$ cat src/rtl/crypto_pkg.sv
// Shared constants and types for the crypto coprocessor front end.
package crypto_pkg;
  localparam logic [3:0] CMD_TAG    = 4'h4;
  localparam logic [7:0] SUB_LOAD   = 8'h00;
  localparam logic [7:0] SUB_CFG_LO = 8'h01;
  localparam logic [7:0] SUB_CFG_HI = 8'h0F;
  localparam int         BLOCK_W    = 128;

  typedef enum logic [2:0] {
    ST_IDLE,
    ST_CFG_VAL,
    ST_GAP,
    ST_COLLECT,
    ST_PEND
  } loader_state_t;
endpackage

$ cat src/rtl/crypto_cmd_decode.sv
// Combinational classifier for the instruction bus: LOAD / CONFIG detection.
module crypto_cmd_decode
  import crypto_pkg::*;
#(
  parameter int WORD_W = 32
) (
  input  logic [WORD_W-1:0] instruct,
  output logic              is_load,
  output logic              is_cfg,
  output logic [3:0]        cfg_idx
);
  logic       is_cmd;
  logic [7:0] sub;

  assign is_cmd  = (instruct[31:28] == CMD_TAG) && (instruct[27:8] == 20'h0);
  assign sub     = instruct[7:0];
  assign is_load = is_cmd && (sub == SUB_LOAD);
  assign is_cfg  = is_cmd && (sub >= SUB_CFG_LO) && (sub <= SUB_CFG_HI);
  assign cfg_idx = instruct[3:0];
endmodule

$ cat src/rtl/crypto_block_loader.sv
// Instruction decode, config writes and 128-bit block assembly ahead of the AES core.
module crypto_block_loader
  import crypto_pkg::*;
#(
  parameter int WORD_W     = 32,
  parameter int WORDS      = 4,
  parameter int GAP_CYCLES = 1
) (
  input  logic                      clock,
  input  logic                      reset_n,
  input  logic [WORD_W-1:0]         instruct,
  output logic [WORD_W*WORDS-1:0]   block_data,
  output logic                      block_valid,
  input  logic                      block_ready,
  output logic                      cfg_wr_en,
  output logic [3:0]                cfg_addr,
  output logic [WORD_W-1:0]         cfg_wr_data,
  output logic                      busy,
  output logic                      overrun
);
  localparam int CW = (WORDS > 1) ? $clog2(WORDS) : 1;
  localparam int GW = (GAP_CYCLES > 1) ? $clog2(GAP_CYCLES) : 1;

  loader_state_t                  state;
  logic [CW-1:0]                  wcnt;
  logic [GW-1:0]                  gap_cnt;
  logic [WORDS-1:0][WORD_W-1:0]   blk;
  logic                           is_load, is_cfg;
  logic [3:0]                     cfg_idx;

  crypto_cmd_decode #(.WORD_W(WORD_W)) u_dec (
    .instruct (instruct),
    .is_load  (is_load),
    .is_cfg   (is_cfg),
    .cfg_idx  (cfg_idx)
  );

  assign block_data = blk;

  always_ff @(posedge clock or negedge reset_n) begin
    if (!reset_n) begin
      state       <= ST_IDLE;
      wcnt        <= '0;
      gap_cnt     <= '0;
      blk         <= '0;
      block_valid <= 1'b0;
      cfg_wr_en   <= 1'b0;
      cfg_addr    <= '0;
      cfg_wr_data <= '0;
      busy        <= 1'b0;
      overrun     <= 1'b0;
    end else begin
      cfg_wr_en <= 1'b0;
      case (state)
        ST_IDLE: begin
          if (is_load) begin
            state   <= ST_GAP;
            gap_cnt <= '0;
            busy    <= 1'b1;
          end else if (is_cfg) begin
            cfg_addr <= cfg_idx;
            state    <= ST_CFG_VAL;
            busy     <= 1'b1;
          end
        end
        ST_CFG_VAL: begin
          cfg_wr_data <= instruct;
          cfg_wr_en   <= 1'b1;
          // A pending block survives the config detour unless it is taken now.
          if (block_valid && !block_ready) begin
            state <= ST_PEND;
          end else begin
            state       <= ST_IDLE;
            busy        <= 1'b0;
            block_valid <= 1'b0;
          end
        end
        ST_GAP: begin
          if (gap_cnt == GW'(GAP_CYCLES - 1)) begin
            state <= ST_COLLECT;
            wcnt  <= '0;
          end else begin
            gap_cnt <= gap_cnt + GW'(1);
          end
        end
        ST_COLLECT: begin
          blk[wcnt] <= instruct;
          wcnt      <= wcnt + CW'(1);
          if (wcnt == CW'(WORDS - 1)) begin
            block_valid <= 1'b1;
            state       <= ST_PEND;
          end
        end
        ST_PEND: begin
          if (block_ready) block_valid <= 1'b0;
          if (is_load) begin
            if (block_ready) begin
              state   <= ST_GAP;
              gap_cnt <= '0;
            end else begin
              overrun <= 1'b1;
            end
          end else if (is_cfg) begin
            cfg_addr <= cfg_idx;
            state    <= ST_CFG_VAL;
          end else if (block_ready) begin
            state <= ST_IDLE;
            busy  <= 1'b0;
          end
        end
        default: begin
          state <= ST_IDLE;
          busy  <= 1'b0;
        end
      endcase
    end
  end
endmodule

$ cat config.mk
export PLATFORM = asap7
export DESIGN_NAME = crypto_block_loader
export DESIGN_NICKNAME = d
export VERILOG_FILES = /design/src/rtl/crypto_pkg.sv /design/src/rtl/crypto_cmd_decode.sv /design/src/rtl/crypto_block_loader.sv
export SDC_FILE = /design/constraint.sdc
export NUM_CORES = 1
export LEC_CHECK = 0
export CAP_MARGIN = 30
export CORE_MARGIN = 1.5
export CORE_UTILIZATION = 43
export CORNER = TC
export CTS_CLUSTER_DIAMETER = 30
export DETAILED_ROUTE_END_ITERATION = 10
export DONT_BUFFER_PORTS = 1
export PLACE_DENSITY_LB_ADDON = 0.3
export SYNTH_ARGS = -nofsm -noshare
export SYNTH_HDL_FRONTEND = slang
export SYNTH_HIERARCHICAL = 1
export SYNTH_MINIMUM_KEEP_SIZE = 0
export SYNTH_SLANG_ARGS = --single-unit
$ cat constraint.sdc
# times in ps, capacitances in fF
create_clock -name clock -period 413 [get_ports clock]
set_clock_uncertainty 10 [all_clocks]
set_input_delay 82.6 -clock clock [delete_from_list [all_inputs] [get_ports clock]]
set_output_delay 82.6 -clock clock [all_outputs]
set_load 10 [all_outputs]
; ---- After elaboration in Yosys (flattened, before gate mapping)
; Cells that the tools add are included.
[op_classes]
bitwise_logic = 3
mux = 29
eq_ne = 17
reduce_logical = 22
n_addsub = 2
magnitude_cmp = 4
shift = 0
mul = 0
div = 0
[op_table]
columns = op, count
row1 = 128-bit bitwise mux, 1
row2 = 32-bit demux with 2-bit select, 1
row3 = 32-bit 2-to-1 mux, 1
row4 = 3-bit 2-to-1 mux, 9
row5 = 20-bit logical NOT, 1
row6 = 2-bit != test (second input constant), 8
row7 = 3-bit case mux with 5 select lines, 1
row8 = 1-bit 2-to-1 mux, 11
row9 = 3-bit != test (second input constant), 3
row10 = 8-bit by 1-bit >= comparator with 1-bit output (second input constant), 1
row11 = 8-bit by 4-bit <= comparator with 1-bit output (second input constant), 1
row12 = 8-bit logical NOT, 1
row13 = 4-bit AND reduction, 2
row14 = 3-bit by 2-bit equality test with 1-bit output (second input constant), 2
row15 = 1-bit logical AND, 6
row16 = 1-bit case mux with 3 select lines, 2
row17 = 3-bit AND reduction, 2
row18 = 6-bit AND reduction, 1
row19 = 3-bit nonzero test, 2
row20 = 5-bit AND reduction, 1
row21 = 4-bit by 3-bit equality test with 1-bit output (second input constant), 1
row22 = 1-bit case mux with 4 select lines, 1
row23 = 2-bit case mux with 2 select lines, 1
row24 = 2-bit OR reduction, 2
row25 = 13 further kinds, 15
[totals]
reg_bits = 174
mem_count = 0
output_inout_bits = 168
romBits = 0
inputBits = 35
word_cells = 90
mem_bits_rw = 0
latchBits = 0

; ---- Depth between registers and ports, before layout
; Gate-level depths: netlist (run 1).
[depth]
depth_word = 7
mapped_depth = 9
depth_no_buf = 8

; ---- Cells and area by module
; Netlist (run 1), hierarchy kept.
[modules_own_cells]
columns = module, area_each_um2, instances, seq_area_each_um2, cells_per_inst
row1 = crypto_block_loader, 110.808, 1, 65.581, 751
row2 = crypto_cmd_decode, 1.691, 1, 0.000, 19

; ---- Worst setup path before layout (run 1)
; Ideal clock, no wire load.
[synth_path]
kind = input -> register
from = in instruct[20]
to = reg cfg_addr[0]
arrival_time_ps = 312.8
path_stages = 9
n_path_buf = 1
setup_ps = 19.3
setup_slack_ps = 70.9
required_ps = 383.7
path_cell_list = OR4x1 > OR5x1 > NOR2x1 > AND3x1 > INVx1 > AND4x1 > BUFx2 > NOR2x1 > AO21x1
[synth_via]
elab_chain_cells = 5
word_cells_on_any_way = 7
classes_between = bitwise (1) / reduce/logical (6)
[synth_rtl]
columns = item, line
row1 = start: declaration, crypto_block_loader.sv:11  ; input logic [WORD_W-1:0] instruct,
row2 = 20-bit logical NOT, crypto_cmd_decode.sv:15  ; assign is_cmd = (instruct[31:28] == CMD_TAG) && (instruct[27:8] == 20'h0);
row3 = 1-bit logical AND, crypto_cmd_decode.sv:15
row4 = 1-bit logical AND, crypto_cmd_decode.sv:17  ; assign is_load = is_cmd && (sub == SUB_LOAD);
row5 = via is_load, crypto_block_loader.sv:28  ; logic is_load, is_cfg;
row6 = 1-bit inverter (no line), n/a
row7 = 3-bit AND reduction (no line), n/a
row8 = end signal: assignment, crypto_block_loader.sv:61  ; cfg_addr <= cfg_idx;
row9 = end signal: assignment, crypto_block_loader.sv:104  ; cfg_addr <= cfg_idx;
row10 = end: declaration, crypto_block_loader.sv:16  ; output logic [3:0] cfg_addr,
; The timed path passes the listed nets, and every way through them passes these cells.
; A chain may end at the register's enable or synchronous reset.

; ---- Final worst setup path (run 1)
[layout_path]
from = reg state[2]
to = reg blk (netlist bit block_data[104])
[layout_via]
elab_chain_cells = 1
[layout_rtl]
columns = item, line
row1 = start: declaration, crypto_block_loader.sv:24  ; loader_state_t state;
row2 = start signal: assignment, crypto_block_loader.sv:42  ; state <= ST_IDLE;
row3 = start signal: assignment, crypto_block_loader.sv:57  ; state <= ST_GAP;
row4 = start signal: assignment, crypto_block_loader.sv:62  ; state <= ST_CFG_VAL;
row5 = 3-bit by 2-bit equality test with 1-bit output, crypto_block_loader.sv:54  ; case (state)
row6 = end signal: indexed assignment, crypto_block_loader.sv:87  ; blk[wcnt] <= instruct;
row7 = end: declaration, crypto_block_loader.sv:27  ; logic [WORDS-1:0][WORD_W-1:0] blk;
; Every way passes these cells.

==> flow_results.org, run 1 <==
** Placed design
- Input and output buffers added on the ports amount to 0.
- Summed over all nets, the half-perimeter wirelength after detailed placement is approximately 1800 um.
- Placed instance count :: ~1000
- At the end of routability-driven placement, the weighted congestion stood at approximately 0.55.
- Post-placement worst setup slack :: 49.1 ps

** STA
- Final WS setup :: between 60 and 70 ps
- The number of hold violations in the final report was 0.
- In this run the tightest slew margin relative to its limit is 38.0%.
- # setup viols final :: 0
- Dividing the final minimum period by the clock period gives 83.4%.
- The final count of pins violating max slew came to 0.
- Clock period minus worst slack :: ~340 ps
- Based on the critical path, the design can be clocked at up to a little under 3 GHz.
- After routing, the total negative slack on setup checks comes to 0 ps.
- Setup repair after global routing missed its margin :: false
- Slew of the pin with the lowest slew margin :: roughly 200 ps

** Hold path
- The worst hold path was traced through 2 stages.
- Type of the most critical hold path :: in -> reg

** Logic synthesis
- Per-instance average area after synthesis :: approximately 0.15 um2
- Synth async-reset ratio :: 100%
- Number of instances in the synthesized netlist :: 770
- INVx1 is the most common cell in the netlist.
- During synthesis, Yosys emitted a total of 33 warnings.
- For this run, the register share of the synthesized area comes to between 50% and 60%.
- Number of synthesized register bits :: 173
- Number of distinct library cells after synthesis :: 24
- After synthesis, the largest area contributor takes up approximately three fifths of total cell area.
- In this run the cell area of the synthesized design comes to 112 um2.
- DFFASRHQNx1 takes more of the synthesized area than any other cell.
- Counting instances in the post-synthesis netlist gives the leading cell types as INVx1 (177), DFFASRHQNx1 (173), OA21x2 (99).
- The most used flip-flop cell after synthesis is DFFASRHQNx1.
- Largest cells by area after synthesis :: DFFASRHQNx1 (58%), OA21x2 (9.0%), NAND2x1 (7.5%), INVx1 (6.9%), AO21x1 (5.9%)

** Power and ir drop
- Net Sw Power :: about 0.25 mW
- Post-layout total power :: 0.734 mW
- The worst-case IR drop observed on VDD is ~2.9 mV.
- Combinational share of power :: under 10%
- Of the total power, the share spent switching nets is between 30% and 40%.
- Total power per unit cell area :: approximately 5600 mW/mm2
- In this run, flip-flops and latches consume 36.7% of the power.
- The clock network accounts for approximately 58% of the total power.
- Cell internal power was estimated by the tool at slightly below 0.5 mW.
- The analysis attributes to cell leakage a power of roughly 96 nW.

** Cells and area
- Compared with the post-synthesis result, the final layout area differs by 16.3%.
- Final cell count without fillers :: around 1100
- Antenna Diode Count :: 0
- Net count of the finished layout :: ~1000
- The filler cells instantiated in the layout total 1370.
- Fraction of final layout cells sized beyond drive strength 1 :: about a quarter
- Area of combinational cells with multiple inputs :: ~35 um2
- Sequential cell area in the final layout :: between 60 and 70 um2

** Clock tree
- Insertion delay of the later-clocked pin in the worst-skew pair :: 85 ps
- TritonCTS clock tree :: built
- CTS root buf :: BUFx4
- Clock tree synthesis found a total of roughly 170 sinks.
- After clock tree synthesis, the clock-pin slew on the worst setup and hold paths is between 15 and 20 ps.
- TritonCTS created 17 clock buffers.
- Post-CTS Setup Inserts :: 0
- Hold buffers post-CTS :: 34
- Count of H-tree levels built during CTS :: 4
- Maximum number of buffers from clock root to sink :: 2

** Routing
- Final wirelength :: 2740 um
- In the routed design, unresolved DRC markers number 0.
- Dividing the detail-routed wire length by the instance count gives ~2.5 um.
- Number of DRC violations after detailed-routing iteration 0 :: 159
- Using the TritonRoute via totals, the vias-per-cell ratio works out to 6.67.
- Total via count in the routed design :: about 7400
- Iteration count of the initial detailed-routing pass :: 4
- Once detail routing completed, the nets flagged for antenna violations numbered 0.

** Floorplanning
- The die covers between 300 and 400 um2.
- The floorplan step set the die height to approximately 19 um.
- After floorplanning, the core was sized to cover approximately 260 um2.
- Die extent in x :: 19.2 um
- roughly 200 I/O pins were placed.
- Num rows :: approximately 60
- For this configuration, the core starts out at a cell density of 43.7%.

** Global route
- Via count of the first global-routing pass :: 6318
- The first global-routing pass estimated roughly 4000 um of wire.
- Gr usage total :: 8.82%
- Maximum number of pins on one net before global-route repair :: roughly 170
- GR Overflow Total :: 0

** Worst setup path
- Of all nets on the critical path, the largest fanout is 46.
- Data on the critical path is required at its endpoint by 469 ps.
- The worst setup path is captured at a flip-flop.
- Counting cells, the worst reg-to-reg path comes to 5.
- The setup path with the least slack is of type reg -> reg.
- Arr. time, crit path :: approximately 400 ps
- Critical path launch point type :: flip-flop

** Outcome
- Result of the run :: finished, final reports clean

** Job
- Max_cap viols :: 0
==> power groups by stage <==
| stage | Sequential [mW] | Combinational (mW) | Clock, mW |
|---|---|---|---|
| final | 0.269 | 0.0389 | 0.426 |
| after floorplan | 0.277 | 0.0126 | 0 |
| after CTS | 0.270 | 0.0331 | 0.430 |
| after global placement | 0.277 | 0.0121 | 0 |
| after detailed placement | 0.277 | 0.0122 | 0 |
| after global routing | 0.269 | 0.0417 | 0.445 |
==> final cells by class <==
type	instances	area share (%)
Tie cell	173	5.78
Sequential cell	173	50.1
Multi-Input combinational cell	375	26.7
Clock buffer	19	2.86
Inverter	179	6.01
Timing Repair Buffer	60	4.16
Clock inverter	13	1.77
Tap cell	118	2.63
==> logic make-up (layout without fill, tap and decap cells) <==
| kind of cell | count (synthesis) | count (layout) | share of synthesized area [%] |
|---|---|---|---|
| simple gates | 192 | 192 | 15.3 |
| flops | 173 | 173 | 58.3 |
| compound gates | 182 | 182 | 15.6 |
| buf+inv | 221 | 271 | 10.7 |
| xor+xnor | 1 | 1 | 0.143 |
| other cells | 1 | 173 | 0.0389 |
==> flip-flops by register name, indices dropped and copies added, names as in the netlist <==
name and flops:
busy 1, cfg_addr 4, cfg_wr_en 1, block_data 128, overrun 1, wcnt 2, cfg_wr_data 32, block_valid 1
state 3
==> metal layers <==
layer / up-vias / track usage [%] / wire, um
M7: - / 0 / 0
M6: 0 / 0 / 0
M5: 0 / 3.07 / 146
M4: 138 / 3.66 / 336
M3: 534 / 16.6 / 1260
M2: 4155 / 20.3 / 994
M1: 2578 / - / -
==> critical path, cell delays in order (launching register included) <==
cell	delay (ps)
DFFASRHQNx1	90
INVx2	24
OR5x1	50
BUFx3	51
NAND2x1	33
OA21x2	27
==> through the flow <==
step           hold slack, ps  area (um2)  util (%)
2_1_floorplan            49.4         120         -
3_3_place_gp             52.8         120      46.7
3_5_place_dp             52.8         120      46.7
4_1_cts                  2.23         129      50.1
5_1_grt                0.0978         131      50.9
6_report                 4.90         131      50.9
==> cell usage in the layout, fill, tap and decap left out, types with 3 or more instances in the layout <==
cell type and n:
AND2x2 34, AND3x1 3, AO21x1 76, BUFx10 17, BUFx2 49, BUFx3 6
DFFASRHQNx1 173, INVx1 177, INVx5 4, NAND2x1 97, NOR2x1 39, OA211x2 3
OA21x2 99, OR4x1 7, OR5x1 5, TIEHIx1 173
==> final timing paths <==
kind	endpoint	startpoint	slack (ps)
min reg2reg	wcnt[0]	wcnt[0]	52
max in group asynchronous	block_data[95]	reset_n	248
min	block_data[57]	instruct[25]	5
max reg2reg	block_data[104]	state[2]	69
max	block_data[104]	state[2]	69
min in group asynchronous	block_data[105]	reset_n	18
(Power assumes the default switching activity.)
==> run 2, diff against run 1 <==
==> constraint.sdc (replaced) <==
# times in ps, capacitances in fF
create_clock -name clock -period 350 [get_ports clock]
set_clock_uncertainty 10 [all_clocks]
set_input_delay 70 -clock clock [delete_from_list [all_inputs] [get_ports clock]]
set_output_delay 70 -clock clock [all_outputs]
set_load 10 [all_outputs]
==> flow_results.org, run 2 (synthesis gave the netlist of run 1 again) <==
** Cells and area
- Antenna Diode Count :: 0 (unchanged)
- Net count of the finished layout :: 1033 (+1.9%)
- Utilization of the core after routing :: 51.7% (+0.79 points)
- Max FFs per register :: 128 (unchanged)
- Area Overhead vs Synth :: 18.1%
- Most frequent cells in the layout :: INVx1 (177), DFFASRHQNx1 (173), TIEHIx1 (173), OA21x2 (99), NAND2x1 (97)
- Leaving out fill and tap cells, the most frequent cell in the layout is INVx1.
- The fraction of layout instances using a drive strength above 1 came to 24.9% (+1.4 points).

** Power and ir drop
- The leakage component of the power was 99.0 nW (+2.8%).
- The worst voltage drop across the vdd grid was 2.51 mV (-13%).
- The total power per unit cell area came to 6480 mW/mm2 (+16%).

** Worst setup path
- Critical-path maximum fanout :: 40 (-13%)
- The worst setup path is captured at a flip-flop.
- Critical path launch point type :: flip-flop
- Critical path type :: reg -> reg
- Arr. time, crit path :: 357 ps (-44 ps)
- The data required time of the critical path came to 406 ps (-63 ps).

** Floorplanning
- Starting density of the core :: 43.7% (unchanged)
- Boundary pin count :: 203 (unchanged)
- The width of the die was 19.2 um (unchanged).
- Vertical die dimension :: 19.2 um (unchanged)
- The standard-cell row count came to 59 (unchanged).
- Core Area :: 257 um2 (unchanged)
- Full die area :: 368 um2 (unchanged)

** Clock tree
- Clk slew on worst S/H paths :: 22 ps (+2 ps)
- TritonCTS built the clock tree.
- The number of buffers created by CTS was 17 (unchanged).
- Maximum number of buffers from clock root to sink :: 2 (unchanged)
- The deepest level of the CTS H-tree came to 4 (unchanged).
- CTS root buf :: BUFx4
- Number of clock sinks :: 173 (unchanged)
- The clock latency on the worst-skew pair was 86 ps (about the same).

** STA
- The upper clock frequency limit is 3.33 GHz (+15%).
- Final worst path period share :: 85.8% (+2.4 points)
- Number of slew-limit violations in the final report :: 0 (unchanged)
- Final Hold Vio Count :: 0 (unchanged)
- The transition at the pin with the smallest max-transition slack was 148 ps (-50.1 ps).
- Setup repair after global routing missed its margin :: false
- Final WS setup :: 49.7 ps (-19.0 ps)
- The post-route minimum period is 300 ps (-44.0 ps).
- Relative max-transition margin :: 53.7% (+16 points)
- The count of final setup violators is 0 (unchanged).
- Post-Route Setup TNS :: 0 ps (unchanged)

** Global route
- M4 Use GR :: 4.04% (+0.38 points)
- Via count of the first global-routing pass :: 6538 (+3.5%)
- GR Overflow Total :: 0 (unchanged)
- The M3 routing resource usage after global routing is 16.8% (+0.16 points).
- Peak-usage layer in the global routing report :: M2
- Routing usage on M2 :: 20.0% (-0.31 points)
- The pin count of the biggest net entering global routing came to 174 (unchanged).
- Global-route wire length before repair :: 4000 um (+0.25%)
- The global-route usage over all layers came to 8.83% (+0.012 points).

** Placed design
- The number of I/O port buffers was 0 (unchanged).
- Post-placement worst setup slack :: 5.15 ps (-43.9 ps)
- HPWL after detailed placement :: 1810 um (+1.9%)
- Final GP Congestion :: 0.551 (-0.31%)

** Routing
- Iteration count of the initial detailed-routing pass :: 4 (unchanged)
- The average vias per placed instance was 6.68 (+0.19%).
- Average wire per cell in the routed design :: 2.46 um (-0.25%)
- The final wirelength came to 2780 um (+1.5%).
- Number of DRC violations after detailed-routing iteration 0 :: 149 (-6.3%)
- The sum of routed wire segments on M2 was 1020 um (+2.6%).
- M4 wire len :: 322 um (-4.2%)
- Count of unresolved DRC violations after routing :: 0 (unchanged)
- The number of nets with antenna violations after routing was 0 (unchanged).
- The via count came to 7546 (+1.9%).
- The amount of wire on M3 after detailed routing is 1290 um (+2.3%).

** Outcome
- Result of the run :: finished, final reports clean

** Hold path
- The worst hold path belongs to the class in -> reg.

** Job
- The number of maximum-capacitance constraint violations is 0 (unchanged).
[run 2: changes by cell type in the layout (fill, tap and decap cells not counted), sizes merged]
cell     before  now
BUF          79   96
CKINVDC       4    7
INV         188  187
[run 2: cell type report]
class	instances	area (um2)
fillers	1379	124
flip-flops and latches	173	65.6
multi-input cells	375	34.9
inverters	179	7.86
tie cells	173	7.57
repair buffers	79	7.03
well taps	118	3.44
clock buffers	17	3.37
clock inverters	15	3.13
[run 2: where the power goes]
group	leakage [nW]	internal, mW	switching, mW
clock network	7.28	0.231	0.264
logic	67.2	0.0126	0.0364
registers	24.5	0.318	0.0000000664
total	99.0	0.561	0.301
[run 2: metal layers]
metal  share of wire [%]  vias to the layer above
M1                     -                     2616
M2                    37                     4276
M3                    46                      517
M4                    12                      137
M5                   5.3                        0
M6                     0                        0
M7                     0                        -
[run 2: worst max-delay path, cell delays in order, from the launching register on]
cell	delay, ps
DFFASRHQNx1	72
INVx1	28
OR5x1	56
BUFx6f	31
NAND2x1	27
OA21x2	25
[run 2: per-stage QoR]
stage          hold slack, ps  std cells  instance area [um2]  power, mW
4_1_cts                 0.165       1104                  130      0.859
2_1_floorplan            38.8        942                  120      0.342
6_report                 3.67       1129                  133      0.861
3_3_place_gp             43.0       1032                  121      0.341
3_5_place_dp             42.8       1032                  121      0.341
5_1_grt                 0.178       1129                  133      0.886
[run 2: what timing repair did]
| item | 4_1_cts | 5_1_grt |
|---|---|---|
| hold endpoints to repair | 339 | 71 |
| hold buffers | 40 | 23 |
| setup buffers | 0 | 0 |
[run 2: worst paths after layout]
path                               from               to  slack [ps]  cells after the start
min in group asynchronous       reset_n   block_data[74]           4                      3
setup / recovery                wcnt[0]   block_data[81]          50                      5
hold reg to reg                 wcnt[0]          wcnt[0]          53                      1
max in group asynchronous       reset_n   block_data[43]         178                      4
setup reg to reg                wcnt[0]   block_data[81]          50                      5
hold / removal             instruct[24]  block_data[120]           4                      2
==> run 3, diff against run 2 <==
--- a/config.mk
+++ b/config.mk
@@ -15,6 +15,4 @@
 export PLACE_DENSITY_LB_ADDON = 0.3
 export SYNTH_ARGS = -nofsm -noshare
 export SYNTH_HDL_FRONTEND = slang
-export SYNTH_HIERARCHICAL = 1
-export SYNTH_MINIMUM_KEEP_SIZE = 0
 export SYNTH_SLANG_ARGS = --single-unit
==> flow_results.org, run 3 <==
** Routing
- Post-DR vias/cell :: 6.54 (-2.1%)
- Average wire per cell in the routed design :: 2.38 um (-3.2%)
- The final wirelength is 2750 um (-1.2%).
- The amount of wire on M3 after detailed routing came to 1320 um (+2.2%).
- The number of detailed-route iterations in the first pass was 4 (unchanged).
- The length of routed M4 wiring was 342 um (+6.2%).
- Wire length on M2 :: 984 um (-3.5%)
- Count of unresolved DRC violations after routing :: 0 (unchanged)
- The via count came to 7537 (-0.12%).
- The DRC violation total after the first TritonRoute iteration came to 205 (+38%).
- Routed Antenna Nets :: 0 (unchanged)

** Floorplanning
- Num rows :: 59 (unchanged)
- Boundary pin count :: 203 (unchanged)
- The starting density of the core is 43.5% (-0.24 points).
- Die extent in x :: 19.1 um (-0.51%)
- Core Area :: 255 um2 (-0.67%)
- Full die area :: 364 um2 (-1.0%)
- The chip height is 19.1 um (-0.51%).

** Worst setup path
- The delay of the slowest critical-path stage came to 90 ps (+18 ps).
- FF-to-FF setup slack :: 25 ps (-25 ps)
- The worst setup path is launched from a flip-flop.
- STA classifies the critical path endpoint as a flip-flop.
- Data required time at the worst endpoint :: 419 ps (+12 ps)
- The arrival time reported for the critical path endpoint came to 394 ps (+37 ps).
- The worst setup path is of the reg -> reg kind.
- Critical-path maximum fanout :: 41 (+2.5%)
- The worst path buffer plus inverter count came to 2 (unchanged).
- Top delay family on crit path :: simple AND/OR/NAND/NOR gates
- The signal on the critical path passes through OR4x1 -> NOR2x2 -> BUFx6f -> NOR2x1 -> AO21x1 -> BUFx2.
- The largest individual stage delay along the critical path comes from the cell DFFASRHQNx1.

** Power and ir drop
- The total power per unit cell area is 6840 mW/mm2 (+5.4%).
- The power after layout was 0.913 mW (+6.0%).
- The leakage component of the power is 98.7 nW (-0.28%).
- Peak supply drop :: 3.37 mV (+34%)

** Cells and area
- Area Overhead vs Synth :: 20.2%
- The library cell used most frequently in the layout, excluding fill and tap cells, is INVx1.
- Max FFs per register :: 128 (unchanged)
- The layout net count was 1056 (+2.2%).
- The number of antenna repair diodes came to 0 (unchanged).
- Filler Cell Count :: 1302 (-5.6%)
- Fraction of final layout cells sized beyond drive strength 1 :: 14.3% (-11 points)
- Most frequent cells in the layout :: INVx1 (177), DFFASRHQNx1 (173), TIEHIx1 (173), AO21x1 (167), NOR2x1 (160)
- The area of all placed cells without fillers came to 134 um2 (+0.54%).

** Logic synthesis
- Counting instances in the post-synthesis netlist gives the leading cell types as INVx1 (177), DFFASRHQNx1 (173), AO21x1 (167).
- Number of synthesized register bits :: 173 (unchanged)
- The simple-gate portion of the synthesized area came to 15.8% (+0.58 points).
- The synthesis warning total is 1 (-97%).
- The average cell area after synthesis came to 0.144 um2 (-1.5%).
- XOR/XNOR share of the synthesized area :: 0% (-0.14 points)
- After synthesis, the largest family of logic cells by area is simple AND/OR/NAND/NOR gates.
- Sequential share of the synthesized area :: 59.0% (+0.72 points)
- The most used flip-flop cell after synthesis is DFFASRHQNx1.
- The post-synthesis adder-cell area fraction came to 0% (unchanged).
- The post-synthesis compound-gate area fraction was 15.4% (-0.20 points).
- Number of distinct library cells after synthesis :: 27 (+13%)
- Synth async-reset ratio :: 100% (unchanged)
- The largest total area in the synthesized netlist belongs to DFFASRHQNx1.
- The top-area cell type share of the netlist area is 59.0% (+0.72 points).
- The synthesized area came to 111 um2 (-1.2%).
- The synthesized netlist cell count is 772 (+0.26%).
- Most numerous cell in the Yosys netlist :: INVx1
- Sorting the synthesized cells by area gives the leading types as DFFASRHQNx1 (59%), AO21x1 (13%), NOR2x1 (13%), INVx1 (7.0%), BUFx2 (1.4%).

** Clock tree
- The tree is rooted in a BUFx4.
- TritonCTS built the clock tree.
- The deepest level of the CTS H-tree was 4 (unchanged).
- The CTS clock-pin slew for the worst setup and hold paths was 18 ps (-4 ps).
- Maximum number of buffers from clock root to sink :: 2 (unchanged)
- The number of buffers created by CTS was 17 (unchanged).
- The clock latency on the worst-skew pair came to 85 ps (about the same).
- Number of clock sinks :: 173 (unchanged)

** STA
- The post-route minimum period is 325 ps (+24.8 ps).
- The worst slew margin relative to its limit was 59.1% (+5.4 points).
- Final WS setup :: 24.9 ps (-24.8 ps)
- Post-Route Setup TNS :: 0 ps (unchanged)
- Achievable clock frequency :: 3.08 GHz (-7.6%)
- Worst hold-check slack :: 4.68 ps (+1.01 ps)
- The transition at the pin with the smallest max-transition slack was 131 ps (-17.3 ps).
- Setup repair after global routing missed its margin :: false
- Number of slew-limit violations in the final report :: 0 (unchanged)
- The number of hold violations in the final report is 0 (unchanged).
- # setup viols final :: 0 (unchanged)
- The period utilization is 92.9% (+7.1 points).

** Outcome
- Result of the run :: finished, final reports clean

** Placed design
- Final GP Congestion :: 0.566 (+2.6%)
- The setup slack after placement was 26.8 ps (+21.6 ps).
- Area post-placement :: 121 um2 (-0.21%)
- HPWL after detailed placement :: 1790 um (-1.0%)
- The number of I/O port buffers came to 0 (unchanged).

** Global route
- GR Overflow Total :: 0 (unchanged)
- Gr usage total :: 8.95% (+0.11 points)
- The via count of the first global-routing pass is 6709 (+2.6%).
- The pin count of the biggest net entering global routing was 174 (unchanged).
- The first-pass GRT wire length was 4050 um (+1.2%).

** Job
- Max_cap viols :: 0 (unchanged)

** Hold path
- Type of the most critical hold path :: in -> reg
[run 3: routing by layer]
layer,vias up,part of all wire (%),global-route usage [%]
M2,4160,36,20.4
M7,-,0,0
M6,0,0,0
M5,0,3.6,2.15
M4,118,12,3.97
M1,2678,-,-
M3,581,48,17.5
[run 3: through the flow]
| step | util, % | cells |
|---|---|---|
| 2_1_floorplan | - | 944 |
| 3_3_place_gp | 47.2 | 1036 |
| 3_5_place_dp | 47.2 | 1036 |
| 4_1_cts | 51.6 | 1137 |
| 5_1_grt | 52.3 | 1152 |
| 6_report | 52.3 | 1152 |
[run 3: kinds of logic (layout without fill, tap and decap cells)]
| family | Yosys count | in the layout |
|---|---|---|
| buffers and inverters | 214 | 304 |
| and+or+nand+nor | 196 | 196 |
| other | 1 | 173 |
| DFF | 173 | 173 |
| AOI/OAI and AO/OA | 188 | 188 |
[run 3: area by class of cell]
type                    instances  area, um2  area share (%)
repair buffers                 95       8.44            6.32
multi-input cells             384       34.7            26.0
tie cells                     173       7.57            5.66
clock inverters                13       2.33            1.75
well taps                     118       3.44            2.58
inverters                     177       7.74            5.80
clock buffers                  19       3.75            2.81
flip-flops and latches        173       65.6            49.1
[run 3: timing repair]
action                                  4_1_cts  5_1_grt
endpoints found under the setup margin        0        0
hold endpoints to repair                    338       49
hold buffers                                 69       13
setup buffers                                 0        0
[run 3: power breakdown]
part           switching, mW  internal (mW)  total [mW]
Combinational         0.0574         0.0239      0.0814
Clock                  0.256          0.247       0.503
Sequential           0.00256          0.326       0.328
Total                  0.316          0.597       0.913
[run 3: final timing paths]
path | start | end | cells past startpoint
min in group asynchronous | reset_n | block_data[47] | 3
max in group asynchronous | reset_n | block_data[1] | 4
setup reg to reg | state[1] | block_data[77] | 6
hold / removal | instruct[19] | cfg_wr_data[19] | 2
setup / recovery | state[1] | block_data[77] | 6
hold reg to reg | block_valid | block_valid | 1
